Note: the PDK is modified. The flow below ran on ASAP7 with modified .lib files, in which the cells' delays, pin capacitances and power were randomly rescaled. The results are therefore not those of the original ASAP7. The other PDK files (.lef, .gds, wire RC) are unchanged.

## config.mk

```make
export PLATFORM = asap7
export DESIGN_NAME = gcd
export DESIGN_NICKNAME = d
export VERILOG_FILES = /design/src/rtl/gcd.sv
export SDC_FILE = /design/constraint.sdc
export NUM_CORES = 1
export LEC_CHECK = 0
export BUFFER_PORTS_ARGS = -buffer_cell BUFx2_ASAP7_75t_R
export CELL_PAD_IN_SITES_DETAIL_PLACEMENT = 1
export CELL_PAD_IN_SITES_GLOBAL_PLACEMENT = 2
export CORE_ASPECT_RATIO = 0.75
export CORE_MARGIN = 1
export CORE_UTILIZATION = 45
export CORNER = TC
export DETAILED_ROUTE_END_ITERATION = 10
export PLACE_DENSITY_LB_ADDON = 0.1
export SETUP_SLACK_MARGIN = 5.0
export SLEW_MARGIN = 20
export SYNTH_ARGS = -nofsm -noshare
export SYNTH_HDL_FRONTEND = slang
export SYNTH_SLANG_ARGS = --single-unit
export TC_NLDM_LIB_FILES = /design/modified/asap7sc7p5t_AO_RVT_TT_nldm_211120.lib /design/modified/asap7sc7p5t_INVBUF_RVT_TT_nldm_220122.lib /design/modified/asap7sc7p5t_OA_RVT_TT_nldm_211120.lib /design/modified/asap7sc7p5t_SIMPLE_RVT_TT_nldm_211120.lib /design/modified/asap7sc7p5t_SEQ_RVT_TT_nldm_220123.lib
export TNS_END_PERCENT = 50
```

## constraint.sdc

```tcl
# times in ps, capacitances in fF
create_clock -name clk -period 672 [get_ports clk]
set_input_delay 100.8 -clock clk [delete_from_list [all_inputs] [get_ports clk]]
set_output_delay 100.8 -clock clk [all_outputs]
set_load 1 [all_outputs]
```

## src/rtl/gcd.sv

```systemverilog
// gcd: tiny two-phase micro-sequenced processor that computes the greatest
// common divisor of A_INIT and B_INIT by repeated subtraction. The program
// is a fixed 13-word ROM. The processor halts with meow raised once R0
// holds the result.
module gcd #(
   parameter int WIDTH  = 8,
   parameter int A_INIT = 48,
   parameter int B_INIT = 18
) (
   input  logic clk,
   input  logic rst_n,
   output logic meow
);

   // Sequencer states
   localparam logic [1:0] ST_FETCH = 2'd0;
   localparam logic [1:0] ST_EXEC  = 2'd1;
   localparam logic [1:0] ST_HALT  = 2'd2;

   // Opcodes
   localparam logic [2:0] OP_LDI = 3'd0;
   localparam logic [2:0] OP_SUB = 3'd1;
   localparam logic [2:0] OP_MOV = 3'd2;
   localparam logic [2:0] OP_BZ  = 3'd3;
   localparam logic [2:0] OP_BEQ = 3'd4;
   localparam logic [2:0] OP_BLT = 3'd5;
   localparam logic [2:0] OP_JMP = 3'd6;
   localparam logic [2:0] OP_HLT = 3'd7;

   // Register selectors
   localparam logic [1:0] R0 = 2'd0;
   localparam logic [1:0] R1 = 2'd1;

   // LDI constants, truncated to the datapath width
   localparam logic [WIDTH-1:0] A_K = A_INIT[WIDTH-1:0];
   localparam logic [WIDTH-1:0] B_K = B_INIT[WIDTH-1:0];

   // Instruction word layout:
   // [13:11] op, [10:9] rd, [8:7] ra, [6:5] rb, [4:1] target, [0] ksel (0=A, 1=B)
   function automatic logic [13:0] enc(
      input logic [2:0] op,
      input logic [1:0] rd,
      input logic [1:0] ra,
      input logic [1:0] rb,
      input logic [3:0] tgt,
      input logic       ksel
   );
      enc = {op, rd, ra, rb, tgt, ksel};
   endfunction

   // Fixed program ROM; unused words hold HLT
   function automatic logic [13:0] rom_word(input logic [3:0] addr);
      case (addr)
         4'd0:    rom_word = enc(OP_LDI, R0, R0, R0, 4'd0,  1'b0);
         4'd1:    rom_word = enc(OP_LDI, R1, R0, R0, 4'd0,  1'b1);
         4'd2:    rom_word = enc(OP_BZ,  R0, R1, R0, 4'd10, 1'b0);
         4'd3:    rom_word = enc(OP_BZ,  R0, R0, R0, 4'd11, 1'b0);
         4'd4:    rom_word = enc(OP_BEQ, R0, R0, R1, 4'd10, 1'b0);
         4'd5:    rom_word = enc(OP_BLT, R0, R0, R1, 4'd8,  1'b0);
         4'd6:    rom_word = enc(OP_SUB, R0, R0, R1, 4'd0,  1'b0);
         4'd7:    rom_word = enc(OP_JMP, R0, R0, R0, 4'd4,  1'b0);
         4'd8:    rom_word = enc(OP_SUB, R1, R1, R0, 4'd0,  1'b0);
         4'd9:    rom_word = enc(OP_JMP, R0, R0, R0, 4'd4,  1'b0);
         4'd10:   rom_word = enc(OP_HLT, R0, R0, R0, 4'd0,  1'b0);
         4'd11:   rom_word = enc(OP_MOV, R0, R1, R0, 4'd0,  1'b0);
         4'd12:   rom_word = enc(OP_HLT, R0, R0, R0, 4'd0,  1'b0);
         default: rom_word = enc(OP_HLT, R0, R0, R0, 4'd0,  1'b0);
      endcase
   endfunction

   logic [1:0]       state_r;
   logic [1:0]       state_nxt_s;
   logic [3:0]       pc_r;
   logic [3:0]       pc_nxt_s;
   logic [13:0]      ir_r;
   logic [13:0]      ir_nxt_s;
   logic             meow_r;
   logic             meow_nxt_s;
   logic [WIDTH-1:0] regs_r [4];
   logic             wr_en_s;
   logic [WIDTH-1:0] wr_data_s;

   logic [2:0]       op_s;
   logic [1:0]       rd_s;
   logic [1:0]       ra_s;
   logic [1:0]       rb_s;
   logic [3:0]       tgt_s;
   logic             ksel_s;
   logic [WIDTH-1:0] a_s;
   logic [WIDTH-1:0] b_s;

   logic [WIDTH-1:0] gcd_result;

   assign gcd_result = regs_r[0];
   assign meow       = meow_r;

   assign op_s   = ir_r[13:11];
   assign rd_s   = ir_r[10:9];
   assign ra_s   = ir_r[8:7];
   assign rb_s   = ir_r[6:5];
   assign tgt_s  = ir_r[4:1];
   assign ksel_s = ir_r[0];
   assign a_s    = regs_r[ra_s];
   assign b_s    = regs_r[rb_s];

   // Next-state, program counter, register write and done-flag decode
   always_comb begin
      state_nxt_s = state_r;
      pc_nxt_s    = pc_r;
      ir_nxt_s    = ir_r;
      meow_nxt_s  = meow_r;
      wr_en_s     = 1'b0;
      wr_data_s   = '0;
      case (state_r)
         ST_FETCH: begin
            ir_nxt_s    = rom_word(pc_r);
            pc_nxt_s    = pc_r + 4'd1;
            state_nxt_s = ST_EXEC;
         end
         ST_EXEC: begin
            state_nxt_s = ST_FETCH;
            case (op_s)
               OP_LDI: begin
                  wr_en_s   = 1'b1;
                  wr_data_s = ksel_s ? B_K : A_K;
               end
               OP_SUB: begin
                  wr_en_s   = 1'b1;
                  wr_data_s = a_s - b_s;
               end
               OP_MOV: begin
                  wr_en_s   = 1'b1;
                  wr_data_s = a_s;
               end
               OP_BZ: begin
                  if (a_s == '0) pc_nxt_s = tgt_s;
                  else           pc_nxt_s = pc_r;
               end
               OP_BEQ: begin
                  if (a_s == b_s) pc_nxt_s = tgt_s;
                  else            pc_nxt_s = pc_r;
               end
               OP_BLT: begin
                  if (a_s < b_s) pc_nxt_s = tgt_s;
                  else           pc_nxt_s = pc_r;
               end
               OP_JMP: begin
                  pc_nxt_s = tgt_s;
               end
               OP_HLT: begin
                  state_nxt_s = ST_HALT;
                  meow_nxt_s  = 1'b1;
               end
               default: begin
                  state_nxt_s = ST_HALT;
                  meow_nxt_s  = 1'b1;
               end
            endcase
         end
         ST_HALT: begin
            state_nxt_s = ST_HALT;
            meow_nxt_s  = 1'b1;
         end
         default: begin
            state_nxt_s = ST_FETCH;
            meow_nxt_s  = 1'b0;
         end
      endcase
   end

   // Sequencer state, pc, instruction register and done flag
   always_ff @(posedge clk or negedge rst_n) begin
      if (!rst_n) begin
         state_r <= ST_FETCH;
         pc_r    <= 4'd0;
         ir_r    <= 14'd0;
         meow_r  <= 1'b0;
      end else begin
         state_r <= state_nxt_s;
         pc_r    <= pc_nxt_s;
         ir_r    <= ir_nxt_s;
         meow_r  <= meow_nxt_s;
      end
   end

   // Register file R0..R3
   always_ff @(posedge clk or negedge rst_n) begin
      if (!rst_n) begin
         for (int i = 0; i < 4; i++) regs_r[i] <= '0;
      end else if (wr_en_s) begin
         regs_r[rd_s] <= wr_data_s;
      end
   end

endmodule

```

## asap7_excerpts/config.mk

```make
# Excerpt of asap7/config.mk
# A value set with ?= is a default, which the design's own settings replace.
export DONT_USE_CELLS          = *x1p*_ASAP7* *xp*_ASAP7*
export DONT_USE_CELLS          += SDF* ICG*
export IO_PLACER_H             ?= M4
export IO_PLACER_V             ?= M5
export PLACE_DENSITY ?= 0.60
export MIN_ROUTING_LAYER       ?= M2
export MIN_CLK_ROUTING_LAYER   ?= M4
export MAX_ROUTING_LAYER       ?= M7
```

## asap7_excerpts/tech.lef

```lef
# Excerpt of asap7/lef/asap7_tech_1x_201209.lef
LAYER M1
  TYPE ROUTING ;
  DIRECTION VERTICAL ;
  PITCH 0.036 ;
  WIDTH 0.018 ;
END M1
LAYER M2
  TYPE ROUTING ;
  DIRECTION HORIZONTAL ;
  WIDTH 0.018 ;
  PITCH 0.045 0.036 ;
END M2
LAYER M3
  TYPE ROUTING ;
  DIRECTION VERTICAL ;
  PITCH 0.036 ;
  WIDTH 0.018 ;
END M3
LAYER M4
  TYPE ROUTING ;
  DIRECTION HORIZONTAL ;
  PITCH 0.048 ;
  WIDTH 0.024 ;
END M4
LAYER M5
  TYPE ROUTING ;
  DIRECTION VERTICAL ;
  PITCH 0.048 ;
  WIDTH 0.024 ;
END M5
LAYER M6
  TYPE ROUTING ;
  DIRECTION HORIZONTAL ;
  PITCH 0.064 ;
  WIDTH 0.032 ;
END M6
LAYER M7
  TYPE ROUTING ;
  DIRECTION VERTICAL ;
  PITCH 0.064 ;
  WIDTH 0.032 ;
  TYPE ROUTING ;
  DIRECTION VERTICAL ;
END M7
# Excerpt of asap7/lef/asap7sc7p5t_28_R_1x_220121a.lef
SITE asap7sc7p5t
  CLASS CORE ;
  SIZE 0.054 BY 0.270 ;
END asap7sc7p5t
```

## asap7_excerpts/setRC.tcl

```tcl
# Excerpt of asap7/setRC.tcl
# Resistance in kohm and capacitance in fF, per um of wire. Final timing uses extracted values instead.
set_layer_rc -layer M2 -resistance 4.62311E-02 -capacitance 1.84542E-01
set_layer_rc -layer M3 -resistance 3.63251E-02 -capacitance 1.53955E-01
set_layer_rc -layer M4 -resistance 2.03083E-02 -capacitance 1.89434E-01
set_layer_rc -layer M5 -resistance 1.93005E-02 -capacitance 1.71593E-01
set_layer_rc -layer M6 -resistance 1.18619E-02 -capacitance 1.76146E-01
set_layer_rc -layer M7 -resistance 1.25311E-02 -capacitance 1.47030E-01
set_wire_rc -signal -resistance 3.23151E-02 -capacitance 1.73323E-01
set_wire_rc -clock -resistance 5.13971E-02 -capacitance 1.44549E-01
```

## asap7_excerpts/modified/cells.lib

```liberty
/* modified .lib: these are not the original PDK's values */
/* An excerpt, not the whole library; the values are the modified ones that the flow read. It holds,
   for a selection of cell families, the type with the most instances after synthesis (run 1). Some
   cells of the worst setup path after layout (run 1) are included. Some of that path's arcs have
   their delay table, with only the index points near the path's slews and loads. Of an arc's
   conditions, only those that set its delay on the path are kept. The other tables are samples, cut
   to their first index points. Units and nominal conditions, the same in each file, are given once.
   Other cells, attributes and tables are omitted. */
/* /design/modified/asap7sc7p5t_AO_RVT_TT_nldm_211120.lib (modified) */
library (asap7sc7p5t_AO_RVT_TT_nldm_211120) {
  delay_model : table_lookup;
  capacitive_load_unit (1,ff);
  leakage_power_unit : "1pW";
  time_unit : "1ps";
  voltage_unit : "1V";
  nom_voltage : 0.7;
  lu_table_template (delay_template_7x7_x1) {
    variable_1 : input_net_transition;
    variable_2 : total_output_net_capacitance;
  }
  power_lut_template (power_template_7x7_x1) {
    variable_1 : input_transition_time;
    variable_2 : total_output_net_capacitance;
  }
  cell (AO21x1_ASAP7_75t_R) {
    area : 0.08748;
    leakage_power () {
      value : 165.013;
    }
    pin (Y) {
      direction : output;
      function : "(A1 * A2) + (B)";
      timing () {
        related_pin : "A1";
        timing_sense : positive_unate;
        timing_type : combinational;
        cell_fall (delay_template_7x7_x1) {
          index_1 ("40, 80");
          index_2 ("2.88, 5.76");
          values ( \
            "25.3415, 31.7603", \
            "30.4414, 36.9345" \
          );
        }
      }
      internal_power () {
        related_pin : "B";
        when : "(!A1 * !A2)";
        rise_power (power_template_7x7_x1) {
          index_1 ("5, 10, 20");
          index_2 ("0.72, 1.44");
          values ( \
            "0.0849005, 0.0883058", \
            "0.0814061, 0.0846191", \
            "0.0779822, 0.0806901" \
          );
        }
      }
    }
    pin (A1) {
      direction : input;
      capacitance : 0.639429;
      rise_capacitance : 0.639429;
      fall_capacitance : 0.629601;
    }
    pin (A2) {
      direction : input;
      capacitance : 0.655523;
      rise_capacitance : 0.655523;
      fall_capacitance : 0.655051;
    }
    pin (B) {
      direction : input;
      capacitance : 0.656348;
      rise_capacitance : 0.649186;
      fall_capacitance : 0.656348;
    }
  }
  cell (AO31x2_ASAP7_75t_R) {
    area : 0.23328;
    pin (Y) {
      direction : output;
      function : "(A1 * A2 * A3) + (B)";
      timing () {
        related_pin : "A2";
        timing_sense : positive_unate;
        timing_type : combinational;
        cell_fall (delay_template_7x7_x1) {
          index_1 ("5, 10, 20");
          index_2 ("1.44, 2.88, 5.76, 11.52");
          values ( \
            "12.6755, 14.6812, 18.1427, 24.5183", \
            "13.5714, 15.5879, 19.0455, 25.4303", \
            "15.252, 17.2585, 20.7214, 27.1125" \
          );
        }
      }
    }
    pin (A1) {
      direction : input;
      capacitance : 1.27369;
      rise_capacitance : 1.2598;
      fall_capacitance : 1.27369;
    }
    pin (A2) {
      direction : input;
      capacitance : 1.18558;
      rise_capacitance : 1.18558;
      fall_capacitance : 1.18334;
    }
    pin (A3) {
      direction : input;
      capacitance : 1.17375;
      rise_capacitance : 1.17375;
      fall_capacitance : 1.17048;
    }
    pin (B) {
      direction : input;
      capacitance : 1.04854;
      rise_capacitance : 1.04854;
      fall_capacitance : 1.04713;
    }
  }
}
/* /design/modified/asap7sc7p5t_INVBUF_RVT_TT_nldm_220122.lib (modified) */
library (asap7sc7p5t_INVBUF_RVT_TT_nldm_211120) {
  lu_table_template (delay_template_7x7_x1) {
    variable_1 : input_net_transition;
    variable_2 : total_output_net_capacitance;
  }
  cell (BUFx2_ASAP7_75t_R) {
    area : 0.0729;
    leakage_power () {
      value : 111.869;
    }
    pin (Y) {
      direction : output;
      function : "A";
      timing () {
        related_pin : "A";
        timing_sense : positive_unate;
        timing_type : combinational;
        cell_rise (delay_template_7x7_x1) {
          index_1 ("5, 10, 20");
          index_2 ("1.44, 2.88, 5.76");
          values ( \
            "19.5386, 23.364, 30.2573", \
            "21.5895, 25.3346, 32.3542", \
            "25.3168, 29.0871, 35.95" \
          );
        }
      }
    }
    pin (A) {
      direction : input;
      capacitance : 0.534279;
      rise_capacitance : 0.534279;
      fall_capacitance : 0.53423;
    }
  }
  cell (INVx1_ASAP7_75t_R) {
    area : 0.04374;
    leakage_power () {
      value : 48.6009;
    }
    pin (Y) {
      direction : output;
      function : "!A";
      timing () {
        related_pin : "A";
        timing_sense : negative_unate;
        timing_type : combinational;
        cell_fall (delay_template_7x7_x1) {
          index_1 ("80, 160, 320");
          index_2 ("2.88, 5.76, 11.52, 23.04");
          values ( \
            "29.8769, 42.4282, 61.2326, 94.6422", \
            "39.929, 57.3555, 82.9163, 121.042", \
            "52.7266, 76.7955, 112.21, 164.185" \
          );
        }
      }
    }
    pin (A) {
      direction : input;
      capacitance : 0.632327;
      rise_capacitance : 0.632327;
      fall_capacitance : 0.63204;
    }
  }
}
/* /design/modified/asap7sc7p5t_OA_RVT_TT_nldm_211120.lib (modified) */
library (asap7sc7p5t_OA_RVT_TT_nldm_211120) {
  lu_table_template (delay_template_7x7_x1) {
    variable_1 : input_net_transition;
    variable_2 : total_output_net_capacitance;
  }
  power_lut_template (power_template_7x7_x1) {
    variable_1 : input_transition_time;
    variable_2 : total_output_net_capacitance;
  }
  cell (OA21x2_ASAP7_75t_R) {
    area : 0.10206;
    leakage_power () {
      value : 161.818;
    }
    pin (Y) {
      direction : output;
      function : "(A1 * B) + (A2 * B)";
      timing () {
        related_pin : "B";
        timing_sense : positive_unate;
        timing_type : combinational;
        when : "(A1 * !A2)";
        cell_rise (delay_template_7x7_x1) {
          index_1 ("5, 10, 20, 40");
          index_2 ("1.44, 2.88");
          values ( \
            "25.0617, 29.2911", \
            "26.3851, 30.6125", \
            "29.0173, 33.2379", \
            "33.6895, 37.9614" \
          );
        }
      }
      internal_power () {
        related_pin : "B";
        when : "(!A1 * A2)";
        rise_power (power_template_7x7_x1) {
          index_1 ("5, 10, 20");
          index_2 ("1.44, 2.88, 5.76");
          values ( \
            "0.0995466, 0.104357, 0.109238", \
            "0.0974243, 0.10209, 0.107095", \
            "0.095026, 0.097186, 0.102622" \
          );
        }
      }
    }
    pin (A1) {
      direction : input;
      capacitance : 0.52695;
      rise_capacitance : 0.519788;
      fall_capacitance : 0.52695;
    }
    pin (A2) {
      direction : input;
      capacitance : 0.555646;
      rise_capacitance : 0.554728;
      fall_capacitance : 0.555646;
    }
    pin (B) {
      direction : input;
      capacitance : 0.544021;
      rise_capacitance : 0.544021;
      fall_capacitance : 0.536855;
    }
  }
}
/* /design/modified/asap7sc7p5t_SIMPLE_RVT_TT_nldm_211120.lib (modified) */
library (asap7sc7p5t_SIMPLE_RVT_TT_nldm_211120) {
  lu_table_template (delay_template_7x7_x1) {
    variable_1 : input_net_transition;
    variable_2 : total_output_net_capacitance;
  }
  cell (AND2x2_ASAP7_75t_R) {
    area : 0.08748;
    leakage_power () {
      value : 172.254;
    }
    pin (Y) {
      direction : output;
      function : "(A * B)";
      timing () {
        related_pin : "A";
        timing_sense : positive_unate;
        timing_type : combinational;
        cell_rise (delay_template_7x7_x1) {
          index_1 ("5, 10");
          index_2 ("1.44, 2.88");
          values ( \
            "11.9692, 14.1763", \
            "12.7153, 14.9157" \
          );
        }
      }
    }
    pin (A) {
      direction : input;
      capacitance : 0.555825;
      rise_capacitance : 0.555825;
      fall_capacitance : 0.540618;
    }
    pin (B) {
      direction : input;
      capacitance : 0.60527;
      rise_capacitance : 0.604929;
      fall_capacitance : 0.60527;
    }
  }
  cell (FAx1_ASAP7_75t_R) {
    area : 0.20412;
    pin (CON) {
      direction : output;
      function : "(!A * !B) + (!A * !CI) + (!B * !CI)";
      timing () {
        related_pin : "A";
        timing_sense : negative_unate;
        timing_type : combinational;
        when : "(B * !CI)";
        cell_rise (delay_template_7x7_x1) {
          index_1 ("5, 10, 20");
          index_2 ("0.72, 1.44, 2.88");
          values ( \
            "14.3777, 18.5953, 26.9845", \
            "15.5753, 19.8332, 28.2121", \
            "17.7183, 21.9708, 30.3831" \
          );
        }
      }
    }
    pin (SN) {
      direction : output;
      function : "(A * B * !CI) + (A * !B * CI) + (!A * B * CI) + (!A * !B * !CI)";
    }
    pin (A) {
      direction : input;
      capacitance : 1.82696;
      rise_capacitance : 1.82329;
      fall_capacitance : 1.82696;
    }
    pin (B) {
      direction : input;
      capacitance : 1.99671;
      rise_capacitance : 1.99586;
      fall_capacitance : 1.99671;
    }
    pin (CI) {
      direction : input;
      capacitance : 1.49446;
      rise_capacitance : 1.4923;
      fall_capacitance : 1.49446;
    }
  }
  cell (MAJx2_ASAP7_75t_R) {
    area : 0.13122;
    leakage_power () {
      value : 192.708;
    }
    pin (Y) {
      direction : output;
      function : "(A * B) + (A * C) + (B * C)";
    }
    pin (A) {
      direction : input;
      capacitance : 0.597618;
      rise_capacitance : 0.597254;
      fall_capacitance : 0.597618;
    }
    pin (B) {
      direction : input;
      capacitance : 1.12771;
      rise_capacitance : 1.11877;
      fall_capacitance : 1.12771;
    }
    pin (C) {
      direction : input;
      capacitance : 0.95901;
      rise_capacitance : 0.95901;
      fall_capacitance : 0.958178;
    }
  }
  cell (NAND2x1_ASAP7_75t_R) {
    area : 0.08748;
    leakage_power () {
      value : 106.746;
    }
    pin (Y) {
      direction : output;
      function : "(!A) + (!B)";
      timing () {
        related_pin : "A";
        timing_sense : negative_unate;
        timing_type : combinational;
        cell_rise (delay_template_7x7_x1) {
          index_1 ("20, 40");
          index_2 ("0.72, 1.44");
          values ( \
            "15.2782, 18.1919", \
            "20.6916, 24.5607" \
          );
        }
      }
    }
    pin (A) {
      direction : input;
      capacitance : 1.21793;
      rise_capacitance : 1.21793;
      fall_capacitance : 1.17338;
    }
    pin (B) {
      direction : input;
      capacitance : 1.21811;
      rise_capacitance : 1.21628;
      fall_capacitance : 1.21811;
    }
  }
  cell (NOR2x1_ASAP7_75t_R) {
    area : 0.08748;
    leakage_power () {
      value : 69.7534;
    }
    pin (Y) {
      direction : output;
      function : "(!A * !B)";
      timing () {
        related_pin : "A";
        timing_sense : negative_unate;
        timing_type : combinational;
        cell_rise (delay_template_7x7_x1) {
          index_1 ("5, 10");
          index_2 ("0.72, 1.44, 2.88");
          values ( \
            "9.8759, 12.8614, 18.7428", \
            "11.4759, 14.4849, 20.3969" \
          );
        }
      }
    }
    pin (A) {
      direction : input;
      capacitance : 1.1816;
      rise_capacitance : 1.13722;
      fall_capacitance : 1.1816;
    }
    pin (B) {
      direction : input;
      capacitance : 1.20027;
      rise_capacitance : 1.20027;
      fall_capacitance : 1.19736;
    }
  }
  cell (OR3x1_ASAP7_75t_R) {
    area : 0.08748;
    leakage_power () {
      value : 92.8593;
    }
    pin (Y) {
      direction : output;
      function : "(A) + (B) + (C)";
      timing () {
        related_pin : "A";
        timing_sense : positive_unate;
        timing_type : combinational;
        cell_rise (delay_template_7x7_x1) {
          index_1 ("5, 10");
          index_2 ("0.72, 1.44, 2.88");
          values ( \
            "10.3777, 12.7647, 17.3009", \
            "11.6847, 14.0672, 18.6106" \
          );
        }
      }
    }
    pin (A) {
      direction : input;
      capacitance : 0.550103;
      rise_capacitance : 0.550103;
      fall_capacitance : 0.548153;
    }
    pin (B) {
      direction : input;
      capacitance : 0.514348;
      rise_capacitance : 0.503821;
      fall_capacitance : 0.514348;
    }
    pin (C) {
      direction : input;
      capacitance : 0.514614;
      rise_capacitance : 0.503105;
      fall_capacitance : 0.514614;
    }
  }
  cell (TIEHIx1_ASAP7_75t_R) {
    area : 0.04374;
    leakage_power () {
      value : 0.982053;
    }
    pin (H) {
      direction : output;
      function : "1";
    }
  }
  cell (XOR2x2_ASAP7_75t_R) {
    area : 0.16038;
    leakage_power () {
      value : 265.617;
    }
    pin (Y) {
      direction : output;
      function : "(A * !B) + (!A * B)";
      timing () {
        related_pin : "A";
        timing_sense : positive_unate;
        timing_type : combinational;
        when : "!B";
        cell_rise (delay_template_7x7_x1) {
          index_1 ("5, 10, 20");
          index_2 ("1.44, 2.88, 5.76");
          values ( \
            "20.6056, 24.1002, 30.0894", \
            "21.6847, 25.1769, 31.166", \
            "23.6855, 27.1614, 33.1297" \
          );
        }
      }
    }
    pin (A) {
      direction : input;
      capacitance : 0.920837;
      rise_capacitance : 0.839147;
      fall_capacitance : 0.920837;
    }
    pin (B) {
      direction : input;
      capacitance : 0.972031;
      rise_capacitance : 0.972031;
      fall_capacitance : 0.964337;
    }
  }
}
/* /design/modified/asap7sc7p5t_SEQ_RVT_TT_nldm_220123.lib (modified) */
library (asap7sc7p5t_SEQ_RVT_TT_nldm_220123) {
  lu_table_template (delay_template_7x7) {
    variable_1 : input_net_transition;
    variable_2 : total_output_net_capacitance;
  }
  power_lut_template (passive_power_template_7x1) {
    variable_1 : input_transition_time;
  }
  cell (DFFASRHQNx1_ASAP7_75t_R) {
    area : 0.37908;
    leakage_power () {
      value : 392.435;
    }
    pin (QN) {
      direction : output;
      function : "IQN";
      timing () {
        related_pin : "CLK";
        timing_sense : non_unate;
        timing_type : rising_edge;
        cell_rise (delay_template_7x7) {
          index_1 ("20, 40");
          index_2 ("11.52, 23.04");
          values ( \
            "88.9667, 126.561", \
            "93.521, 131.244" \
          );
        }
      }
    }
    pin (CLK) {
      direction : input;
      capacitance : 0.546221;
      rise_capacitance : 0.546221;
      fall_capacitance : 0.544093;
      internal_power () {
        when : "(!D * !RESETN * !SETN * !QN)";
        rise_power (passive_power_template_7x1) {
          index_1 ("5, 10");
          values ( \
            "0.213611, 0.211286" \
          );
        }
      }
    }
    pin (D) {
      direction : input;
      capacitance : 0.662781;
      rise_capacitance : 0.662781;
      fall_capacitance : 0.659331;
    }
    pin (RESETN) {
      direction : input;
      capacitance : 0.872952;
      rise_capacitance : 0.872952;
      fall_capacitance : 0.870042;
    }
    pin (SETN) {
      direction : input;
      capacitance : 1.27375;
      rise_capacitance : 1.27114;
      fall_capacitance : 1.27375;
    }
    ff (IQN,IQNN) {
      clear : "!SETN";
      clocked_on : "CLK";
      next_state : "!D";
      preset : "!RESETN";
    }
  }
}
```

(results with the modified .lib)
# ---- Use of the excerpt's cells after synthesis (run 1)
# lib_cell n total_area_um2
set synth_cell_usage {}
lappend synth_cell_usage {AO21x1 49 4.287}
lappend synth_cell_usage {INVx1 36 1.575}
lappend synth_cell_usage {DFFASRHQNx1 34 12.889}
lappend synth_cell_usage {OA21x2 23 2.347}
lappend synth_cell_usage {AND2x2 23 2.012}
lappend synth_cell_usage {BUFx2 16 1.166}
lappend synth_cell_usage {NAND2x1 15 1.312}
lappend synth_cell_usage {XOR2x2 9 1.443}
lappend synth_cell_usage {NOR2x1 6 0.525}
lappend synth_cell_usage {AO31x2 5 1.166}
lappend synth_cell_usage {OR3x1 5 0.437}
lappend synth_cell_usage {MAJx2 2 0.262}
lappend synth_cell_usage {FAx1 1 0.204}
lappend synth_cell_usage {TIEHIx1 1 0.044}
lappend synth_cell_usage {{other types (25)} 89 11.154}
lappend synth_cell_usage {total 314 40.824}

# ---- Cell delays on the worst setup path of the routed design (run 1)
# Extracted parasitics: loads include the wires, and delays are computed at the effective capacitance, not at the whole load.
dict set report layout_launch {
  path_kind {register to register}
  launch_clk_at_ps 66.0
}
# lib_cell arc edges input_wire_delay_ps input_transition_ps load_cap_fF arc_delay_ps
set layout_path_arcs {}
lappend layout_path_arcs {DFFASRHQNx1 CLK->QN rise->rise 0.0 30.0 19.93 115.8}
lappend layout_path_arcs {INVx1 A->Y rise->fall 4.1 160.2 7.00 62.6}
lappend layout_path_arcs {AO21x1 A1->Y fall->fall 0.4 76.4 3.40 31.0}
lappend layout_path_arcs {FAx1 A->CON fall->rise 0.2 19.4 1.90 24.5}
lappend layout_path_arcs {AO222x2 C1->Y rise->rise 0.2 39.8 3.93 27.2}
lappend layout_path_arcs {NAND3x2 A->Y rise->fall 0.4 16.8 2.67 11.9}
lappend layout_path_arcs {AO31x2 A2->Y fall->fall 0.3 18.5 3.61 17.7}
lappend layout_path_arcs {AO21x1 A2->Y fall->fall 0.4 11.4 4.54 22.5}
lappend layout_path_arcs {NAND2x1 A->Y fall->rise 0.3 25.1 0.65 16.3}
lappend layout_path_arcs {OA21x2 B->Y rise->rise 0.1 15.7 0.80 26.0}
dict set report layout_capture {
  t_arrival_ps 428.1
  required_ps 724.9
  slack_ps 296.8
}

(results with the modified .lib)
==> summary.md, run 1 <==
| Metric | Value |
|---|---|
| Status | `completed` |
| First-pass iteration count of the detailed router | `2` |
| Setup-failing EPs final | `0` |
| Reg2reg end | `pc_r[1]$_DFFE_PN0P_` |
| Worst-Margin Slew | `205.1 ps` |
| Max_cap viols | `0` |
| Final count of hold timing violations | `0` |
| Total routed wirelength | `949 um` |
| Worst-Skew Late Latency | `67 ps` |
| Post-place setup slack | `305.7 ps` |
| Port Buffers | `2` |
| Post-CTS Hold Fix Bufs | `0` |
| Antenna cells | `0` |
| Maximum vdd drop | `1.043 mV` |
| CP max stage delay | `116 ps` |
| Clock Tree Root | `BUFx4` |
| Top cells by area, synth | `DFFASRHQNx1 32%, AO21x1 11%, OA21x2 5.8%` |
| Vias per cell | `7.796` |
| Fraction of registers with async set/reset | `1.000` |
| Reg2Reg Depth | `9` |
| Worst reg2reg setup slack | `297 ps` |
| Storage cell area | `12.89 sq um` |
| Pin count of the biggest net entering global routing | `35` |
| Hold EP | `ir_r[4]$_DFFE_PN0P_` |
| Critical path required time | `725 ps` |
| Global-route wire length before repair | `1.497 mm` |
| CP cell instances | `INVx1, AO21x1, FAx1, AO222x2, NAND3x2, AO31x2, AO21x1, NAND2x1, OA21x2` |
| Total CTS buffers | `5` |
| Remaining Overflow, GRT | `0` |
| WP data arrival | `428 ps` |
| Post-DRT Antenna Nets | `0` |
| Yosys warnings | `1` |
| Clock Pin Slew Worst Setup and Hold Paths | `30 ps` |
| Final WS setup | `296.8 ps` |
| Gpl congestion | `0.5907` |
| DP HPWL | `696.9 um` |
| Cell count after synthesis | `314` |
| H-tree depth | `2` |
| Critical path's most frequent cell | `AO21x1` |
| Initial DRC count | `144` |
| Synth top area share | `0.3157` |
| Fraction of layout cells with a size suffix above 1 | `0.2929` |
| Setup bufs post-CTS | `0` |
| Mapped cell area | `40.82 sq um` |
| WHS Path Cells | `1` |
| Core area | `88.79 sq um` |
| Crit Path Category | `register to register` |
| Buf/Inv on CP | `1` |
| CTS Buffer Depth | `2` |
| Register area share after synthesis | `0.3157` |
| Top post-synthesis cells by count | `49 x AO21x1, 36 x INVx1, 34 x DFFASRHQNx1` |
| Final net count | `340` |
| Crit path time final | `375.2 ps` |
| Post-CTS Resized | `0` |
| Worst Min Path Start | `ir_r[4]$_DFFE_PN0P_` |
| Setup TNS | `0 ps` |
| Post-Syn Area per Cell | `0.1300 sq um` |
| Leakage | `47.74 nW` |
| Die H | `10.25 um` |
| Row count | `30` |
| Most common cell in the netlist | `AO21x1` |
| Leading area contributor after synthesis | `DFFASRHQNx1` |
| Area added between synthesis and finish | `6.929%` |
| Synth Register Bits | `34` |
| Clock sinks | `34` |
| RSZ-0062 raised after global routing | `false` |
| Filler cells | `615` |
| Fmax | `2665 MHz` |
| I/O Pins | `3` |
| CP Launch Type | `register` |
| Drt wl/cell | `2.384 um` |
| Hold Path Class | `register to register` |
| Distinct cells, synth | `39` |
| Initial Utilization | `0.4598` |
| Clock Skews | `5.017 ps` |
| Setup crit end kind | `register` |
| PD cells | `1896 nW/um^2` |
| Slew margin rel. | `0.3592` |
| Cell with the largest stage delay on the worst path | `DFFASRHQNx1` |
| Die ar. | `133.2 sq um` |
| Ys flop type | `DFFASRHQNx1` |
| Residual DRC count | `0` |
| Crit share post-route | `0.5583` |
| Die W | `13.00 um` |
| Via count | `3,103` |
| Fin. max-slew vios | `0` |
| Crit-path max FO | `22` |
| Footprint of the multi-input gates | `24.77 sq um` |
| Vias in the first global route | `2,654` |
| FF-to-FF Start | `ir_r[7]$_DFFE_PN0P_` |
| GRT Util Overall | `0.09197` |
| CP delay by family, top | `compound AO/OA/AOI/OAI gates` |
| CTS tree | `built` |
per-stage QoR:
step           hold slack [ps]  total power, W  std cells    util  area (sq um)
3_3_place_gp             52.89      0.00003494        390  0.4800         42.62
6_report                 52.29      0.00008275        398  0.4916         43.65
5_1_grt                  53.67      0.00008599        398  0.4916         43.65
4_1_cts                  51.95      0.00008402        398  0.4916         43.65
2_1_floorplan            50.25      0.00003351        347       -         42.27
3_5_place_dp             53.13      0.00003496        390  0.4800         42.62
cells by family (layout without fill, tap and decap cells):
logic type               Yosys count  count (layout)  synth area share
XOR/XNOR                          18              18           0.07214
other                              1              34          0.001071
flip-flops                        34              34            0.3157
adder cells (fa/ha/maj)            3               3           0.01143
AND/OR/NAND/NOR                   83              83            0.1954
AO/OA/AOI/OAI                    120             120            0.3279
buffers and inverters             55              46           0.07643
worst max path at each step:
stage | endpoint | cells past startpoint | start | slack [ps]
after floorplan | pc_r[2]$_DFFE_PN0P_ | 11 | ir_r[7]$_DFFE_PN0P_ | 328
after global placement | pc_r[1]$_DFFE_PN0P_ | 9 | ir_r[7]$_DFFE_PN0P_ | 314
after detailed placement | pc_r[1]$_DFFE_PN0P_ | 9 | ir_r[7]$_DFFE_PN0P_ | 306
after CTS | pc_r[1]$_DFFE_PN0P_ | 9 | ir_r[7]$_DFFE_PN0P_ | 302
after global routing | pc_r[1]$_DFFE_PN0P_ | 9 | ir_r[7]$_DFFE_PN0P_ | 287
final | pc_r[1]$_DFFE_PN0P_ | 9 | ir_r[7]$_DFFE_PN0P_ | 297
registers in the layout, summed over array words and instances, names as in the netlist:
register    cells
gcd_result      8
ir_r           11
regs_r          8
meow            1
state_r         2
pc_r            4
power by group:
group | leakage, nW | switching, W | internal (W) | total, W
Clock | 1.15 | 0.0000271 | 0.0000218 | 0.0000489
Sequential | 7.57 | 0 | 0.0000308 | 0.0000308
Combinational | 39.0 | 0.00000299 | 0.0000000717 | 0.00000310
per-layer routing:
| layer | wire (um) | share of wire | GRT usage |
|---|---|---|---|
| M2 | 446 | 0.47 | 0.2636 |
| M5 | 6 | 0.0063 | 0.009721 |
| M4 | 78 | 0.082 | 0.01842 |
| M7 | 0 | 0 | 0 |
| M6 | 0 | 0 | 0 |
| M3 | 417 | 0.44 | 0.1574 |
placed cells by master (no fill, tap or decap), types with 3 or more instances in the layout:
master / n
AND2x2: 23
NAND2x1: 15
AO21x1: 49
DFFASRHQNx1: 34
OR3x1: 5
AO221x1: 4
OAI21x1: 7
XNOR2x2: 5
AND5x1: 5
AO31x2: 5
AND3x1: 13
AND4x1: 5
XOR2x2: 9
AOI21x1: 3
NOR2x1: 6
AO32x1: 3
OA21x2: 23
INVx1: 36
TIEHIx1: 34
XNOR2x1: 3
OR5x1: 3
AO22x1: 4
AOI22x1: 5
OA211x2: 13
BUFx4: 5
area by class of cell:
type | instances | share of cell area
Multi-Input combinational cell | 224 | 0.5675
Sequential cell | 34 | 0.2953
Tap cell | 60 | 0.04008
Inverter | 36 | 0.03607
Tie cell | 34 | 0.03407
Clock buffer | 6 | 0.01904
Clock inverter | 2 | 0.004676
Timing Repair Buffer | 2 | 0.003340
Note: power is estimated with default switching activity, not from simulation.
==> run 2: changes to the inputs <==
--- a/config.mk
+++ b/config.mk
@@ -10,7 +10,7 @@
 export CELL_PAD_IN_SITES_GLOBAL_PLACEMENT = 2
 export CORE_ASPECT_RATIO = 0.75
 export CORE_MARGIN = 1
-export CORE_UTILIZATION = 45
+export CORE_UTILIZATION = 39
 export CORNER = TC
 export DETAILED_ROUTE_END_ITERATION = 10
 export PLACE_DENSITY_LB_ADDON = 0.1
==> constraint.sdc (replaced) <==
# times in ps, capacitances in fF
create_clock -name clk -period 310 [get_ports clk]
set_input_delay 46.5 -clock clk [delete_from_list [all_inputs] [get_ports clk]]
set_output_delay 46.5 -clock clk [all_outputs]
set_load 1 [all_outputs]
(results with the modified .lib)
==> run 2 against run 1 <==
  * Clock skew decreased by 1.5 ps
  * Total power increased by 96%
  * Global-route usage is 1.2 points lower
  * Register-to-register slack got worse by 280 ps
  * Setup slack got worse by 280 ps
  * Largest power group unchanged
  * Wire length is 3.5% higher
  * Via count is 1.8% higher
  * Highest routed layer unchanged
  * Fmax is 27% higher
==> summary.md, run 2 (same netlist as run 1, synthesis figures left out) <==
| Metric | Value |
|---|---|
| Final count of hold timing violations | `0 (unchanged)` |
| Switching power total | `0.00005912 W (+97%)` |
| Fmax | `3389 MHz (+27%)` |
| Crit-path max FO | `4 (-82%)` |
| Worst-Skew Late Latency | `65 ps (-2 ps)` |
| Slew margin rel. | `0.3673 (+0.008172)` |
| Final net count | `362 (+6.5%)` |
| Cell with the largest stage delay on the worst path | `DFFASRHQNx1` |
| Maximum vdd drop | `1.772 mV (+70%)` |
| Global-route wire length before repair | `1.512 mm (+1.0%)` |
| GRT Util Overall | `0.07968 (-0.01229)` |
| Vias in the first global route | `2,803 (+5.6%)` |
| Gpl congestion | `0.5966 (+1.0%)` |
| Hold Path Class | `input port to async pin` |
| Sw frac | `0.3644 (+0.001077)` |
| Post-CTS Hold Fix Bufs | `0 (unchanged)` |
| CTS tree | `built` |
| WP data arrival | `359 ps (-69 ps)` |
| Total routed wirelength | `982 um (+3.5%)` |
| Crit path time final | `295.0 ps (-80.15 ps)` |
| Final WS setup | `14.96 ps (-281.8 ps)` |
| Crit share post-route | `0.9517 (+0.3934)` |
| Filler cells | `689 (+12%)` |
| Critical path required time | `374 ps (-351 ps)` |
| Setup crit end kind | `register` |
| CTS Buffer Depth | `2 (unchanged)` |
| Reg power frac | `0.412 (+0.040)` |
| Clock Pin Slew Worst Setup and Hold Paths | `28 ps (-2 ps)` |
| Initial DRC count | `96 (-33%)` |
| First-pass iteration count of the detailed router | `4 (+2)` |
| Reg2reg end | `pc_r[0]$_DFFE_PN0P_` |
| Core area | `101.7 sq um (+15%)` |
| Comb power frac | `0.041 (+0.004)` |
| Residual DRC count | `0 (unchanged)` |
| Leakage | `51.30 nW (+7.5%)` |
| Post-place setup slack | `14.37 ps (-291.3 ps)` |
| Wire length on M3 | `432 um (+3.6%)` |
| Reg2Reg Depth | `11 (+2)` |
| Vias per cell | `7.448 (-4.5%)` |
| PD cells | `3564 nW/um^2 (+88%)` |
| Max reg flops | `11 (unchanged)` |
| Highest routed layer | `M5` |
| Antenna cells | `0 (unchanged)` |
| Fin. max-slew vios | `0 (unchanged)` |
| CP cell instances | `BUFx3, NOR2x1, AO21x1, AOI211x1, FAx1, AO222x2, NAND3x2, AO31x2, NAND2x2, OA211x2, AO31x2` |
| DP HPWL | `732.3 um (+5.1%)` |
| Die W | `13.81 um (+6.3%)` |
| Critical path's most frequent cell | `AO31x2` |
| Clock sinks | `34 (unchanged)` |
| Fraction of layout cells with a size suffix above 1 | `0.3417 (+0.04877)` |
| Drt wl/cell | `2.316 um (-2.9%)` |
| Total CTS buffers | `5 (unchanged)` |
| Die ar. | `150.0 sq um (+13%)` |
| Internal | `0.0001031 W (+96%)` |
| Port Buffers | `2 (unchanged)` |
| Setup-failing EPs final | `0 (unchanged)` |
| Row count | `32 (+6.7%)` |
| Clock Skews | `3.492 ps (-1.524 ps)` |
| Post-DRT Antenna Nets | `0 (unchanged)` |
| Final core occ | `0.4475 (-0.04409)` |
| RSZ-0062 raised after global routing | `false` |
| CP max stage delay | `60 ps (-56 ps)` |
| Area added between synthesis and finish | `11.50%` |
| Most frequent cells in the layout | `48 x AO21x1, 36 x INVx1, 34 x DFFASRHQNx1, 34 x TIEHIx1` |
| Clock Tree Root | `BUFx4` |
| WL M4 | `53 um (-32%)` |
| Worst-Margin Slew | `202.5 ps (-2.615 ps)` |
| Wl on M2 | `488 um (+9.4%)` |
| Max_cap viols | `0 (unchanged)` |
| Clock Power Share | `0.547 (-0.044)` |
| I/O Pins | `3 (unchanged)` |
| Commonest non-fill, non-tap cell in the layout | `AO21x1` |
| Initial Utilization | `0.4014 (-0.05839)` |
| Crit Path Category | `register to register` |
| Die H | `10.86 um (+6.0%)` |
| Via count | `3,158 (+1.8%)` |
| Placed instance count | `416 (+6.7%)` |
| Setup TNS | `0 ps (unchanged)` |
| Remaining Overflow, GRT | `0 (unchanged)` |
| CP Launch Type | `register` |
| Status | `completed` |
| Largest register by flop count | `ir_r` |
| Non-filler cells, final | `424 (+6.5%)` |
| FF-to-FF Start | `ir_r[7]$_DFFE_PN0P_` |
| Worst reg2reg setup slack | `15 ps (-282 ps)` |
| H-tree depth | `2 (unchanged)` |
| Pin count of the biggest net entering global routing | `35 (unchanged)` |
==> run 2: changes by cell type in the layout (fill, tap and decap cells not counted), sizes merged <==
cell / before / now
INV: 38 / 37
BUF: 8 / 31
==> run 2: layout make-up <==
cell class / count / area [sq um] / area share
Inverter: 36 / 1.575 / 0.03459
Tap cell: 64 / 1.866 / 0.04100
Multi-Input combinational cell: 224 / 24.77 / 0.5442
Clock inverter: 1 / 0.07290 / 0.001602
Timing Repair Buffer: 24 / 2.129 / 0.04676
Tie cell: 34 / 1.487 / 0.03267
Clock buffer: 7 / 0.7290 / 0.01602
Sequential cell: 34 / 12.89 / 0.2832
==> run 2: power by group through the flow <==
stage / Combinational (W) / Sequential (W) / Clock [W]
6_report: 0.00000666 / 0.0000668 / 0.0000888
3_5_place_dp: 0.00000662 / 0.0000691 / 0
2_1_floorplan: 0.00000347 / 0.0000691 / 0
3_3_place_gp: 0.00000658 / 0.0000691 / 0
4_1_cts: 0.00000663 / 0.0000668 / 0.0000894
5_1_grt: 0.00000729 / 0.0000668 / 0.0000929
==> run 2: worst max-delay path by stage <==
stage / from / endpoint / slack (ps) / depth (start not counted)
final: ir_r[7]$_DFFE_PN0P_ / pc_r[0]$_DFFE_PN0P_ / 15 / 11
after global routing: ir_r[7]$_DFFE_PN0P_ / pc_r[0]$_DFFE_PN0P_ / 7 / 11
after CTS: ir_r[7]$_DFFE_PN0P_ / pc_r[0]$_DFFE_PN0P_ / 12 / 11
after detailed placement: ir_r[7]$_DFFE_PN0P_ / pc_r[0]$_DFFE_PN0P_ / 14 / 11
after global placement: ir_r[7]$_DFFE_PN0P_ / pc_r[0]$_DFFE_PN0P_ / 18 / 11
after floorplan: ir_r[7]$_DFFE_PN0P_ / pc_r[0]$_DFFE_PN0P_ / 2 / 12
==> run 2: metrics by stage <==
stage / power [W] / hold WS (ps) / area [sq um]
CTS: 0.0001628 / 30.46 / 45.53
floorplan: 0.00007257 / 29.15 / 42.54
detailed placement: 0.00007575 / 52.48 / 44.73
finish: 0.0001622 / 28.64 / 45.52
global placement: 0.00007571 / 51.86 / 44.73
global route: 0.0001669 / 31.58 / 45.52
==> run 2: timing repair <==
action	in CTS	in global routing
setup buffers	0	0
gates resized for setup	0	1
setup endpoints to repair	0	1
==> run 2: routing by layer <==
| metal | up-vias | track usage |
|---|---|---|
| M1 | 1159 | - |
| M2 | 1881 | 0.2255 |
| M3 | 108 | 0.1367 |
| M4 | 10 | 0.01651 |
| M5 | 0 | 0.01125 |
| M6 | 0 | 0 |
| M7 | - | 0 |
==> run 2: critical path: cells and delay by family (launching register included) <==
family / cells / cell delay (ps)
AO/OA/AOI/OAI: 6 / 138
adder cells (fa/ha/maj): 1 / 21
buffers and inverters: 1 / 32
flip-flops: 1 / 60
AND/OR/NAND/NOR: 3 / 42
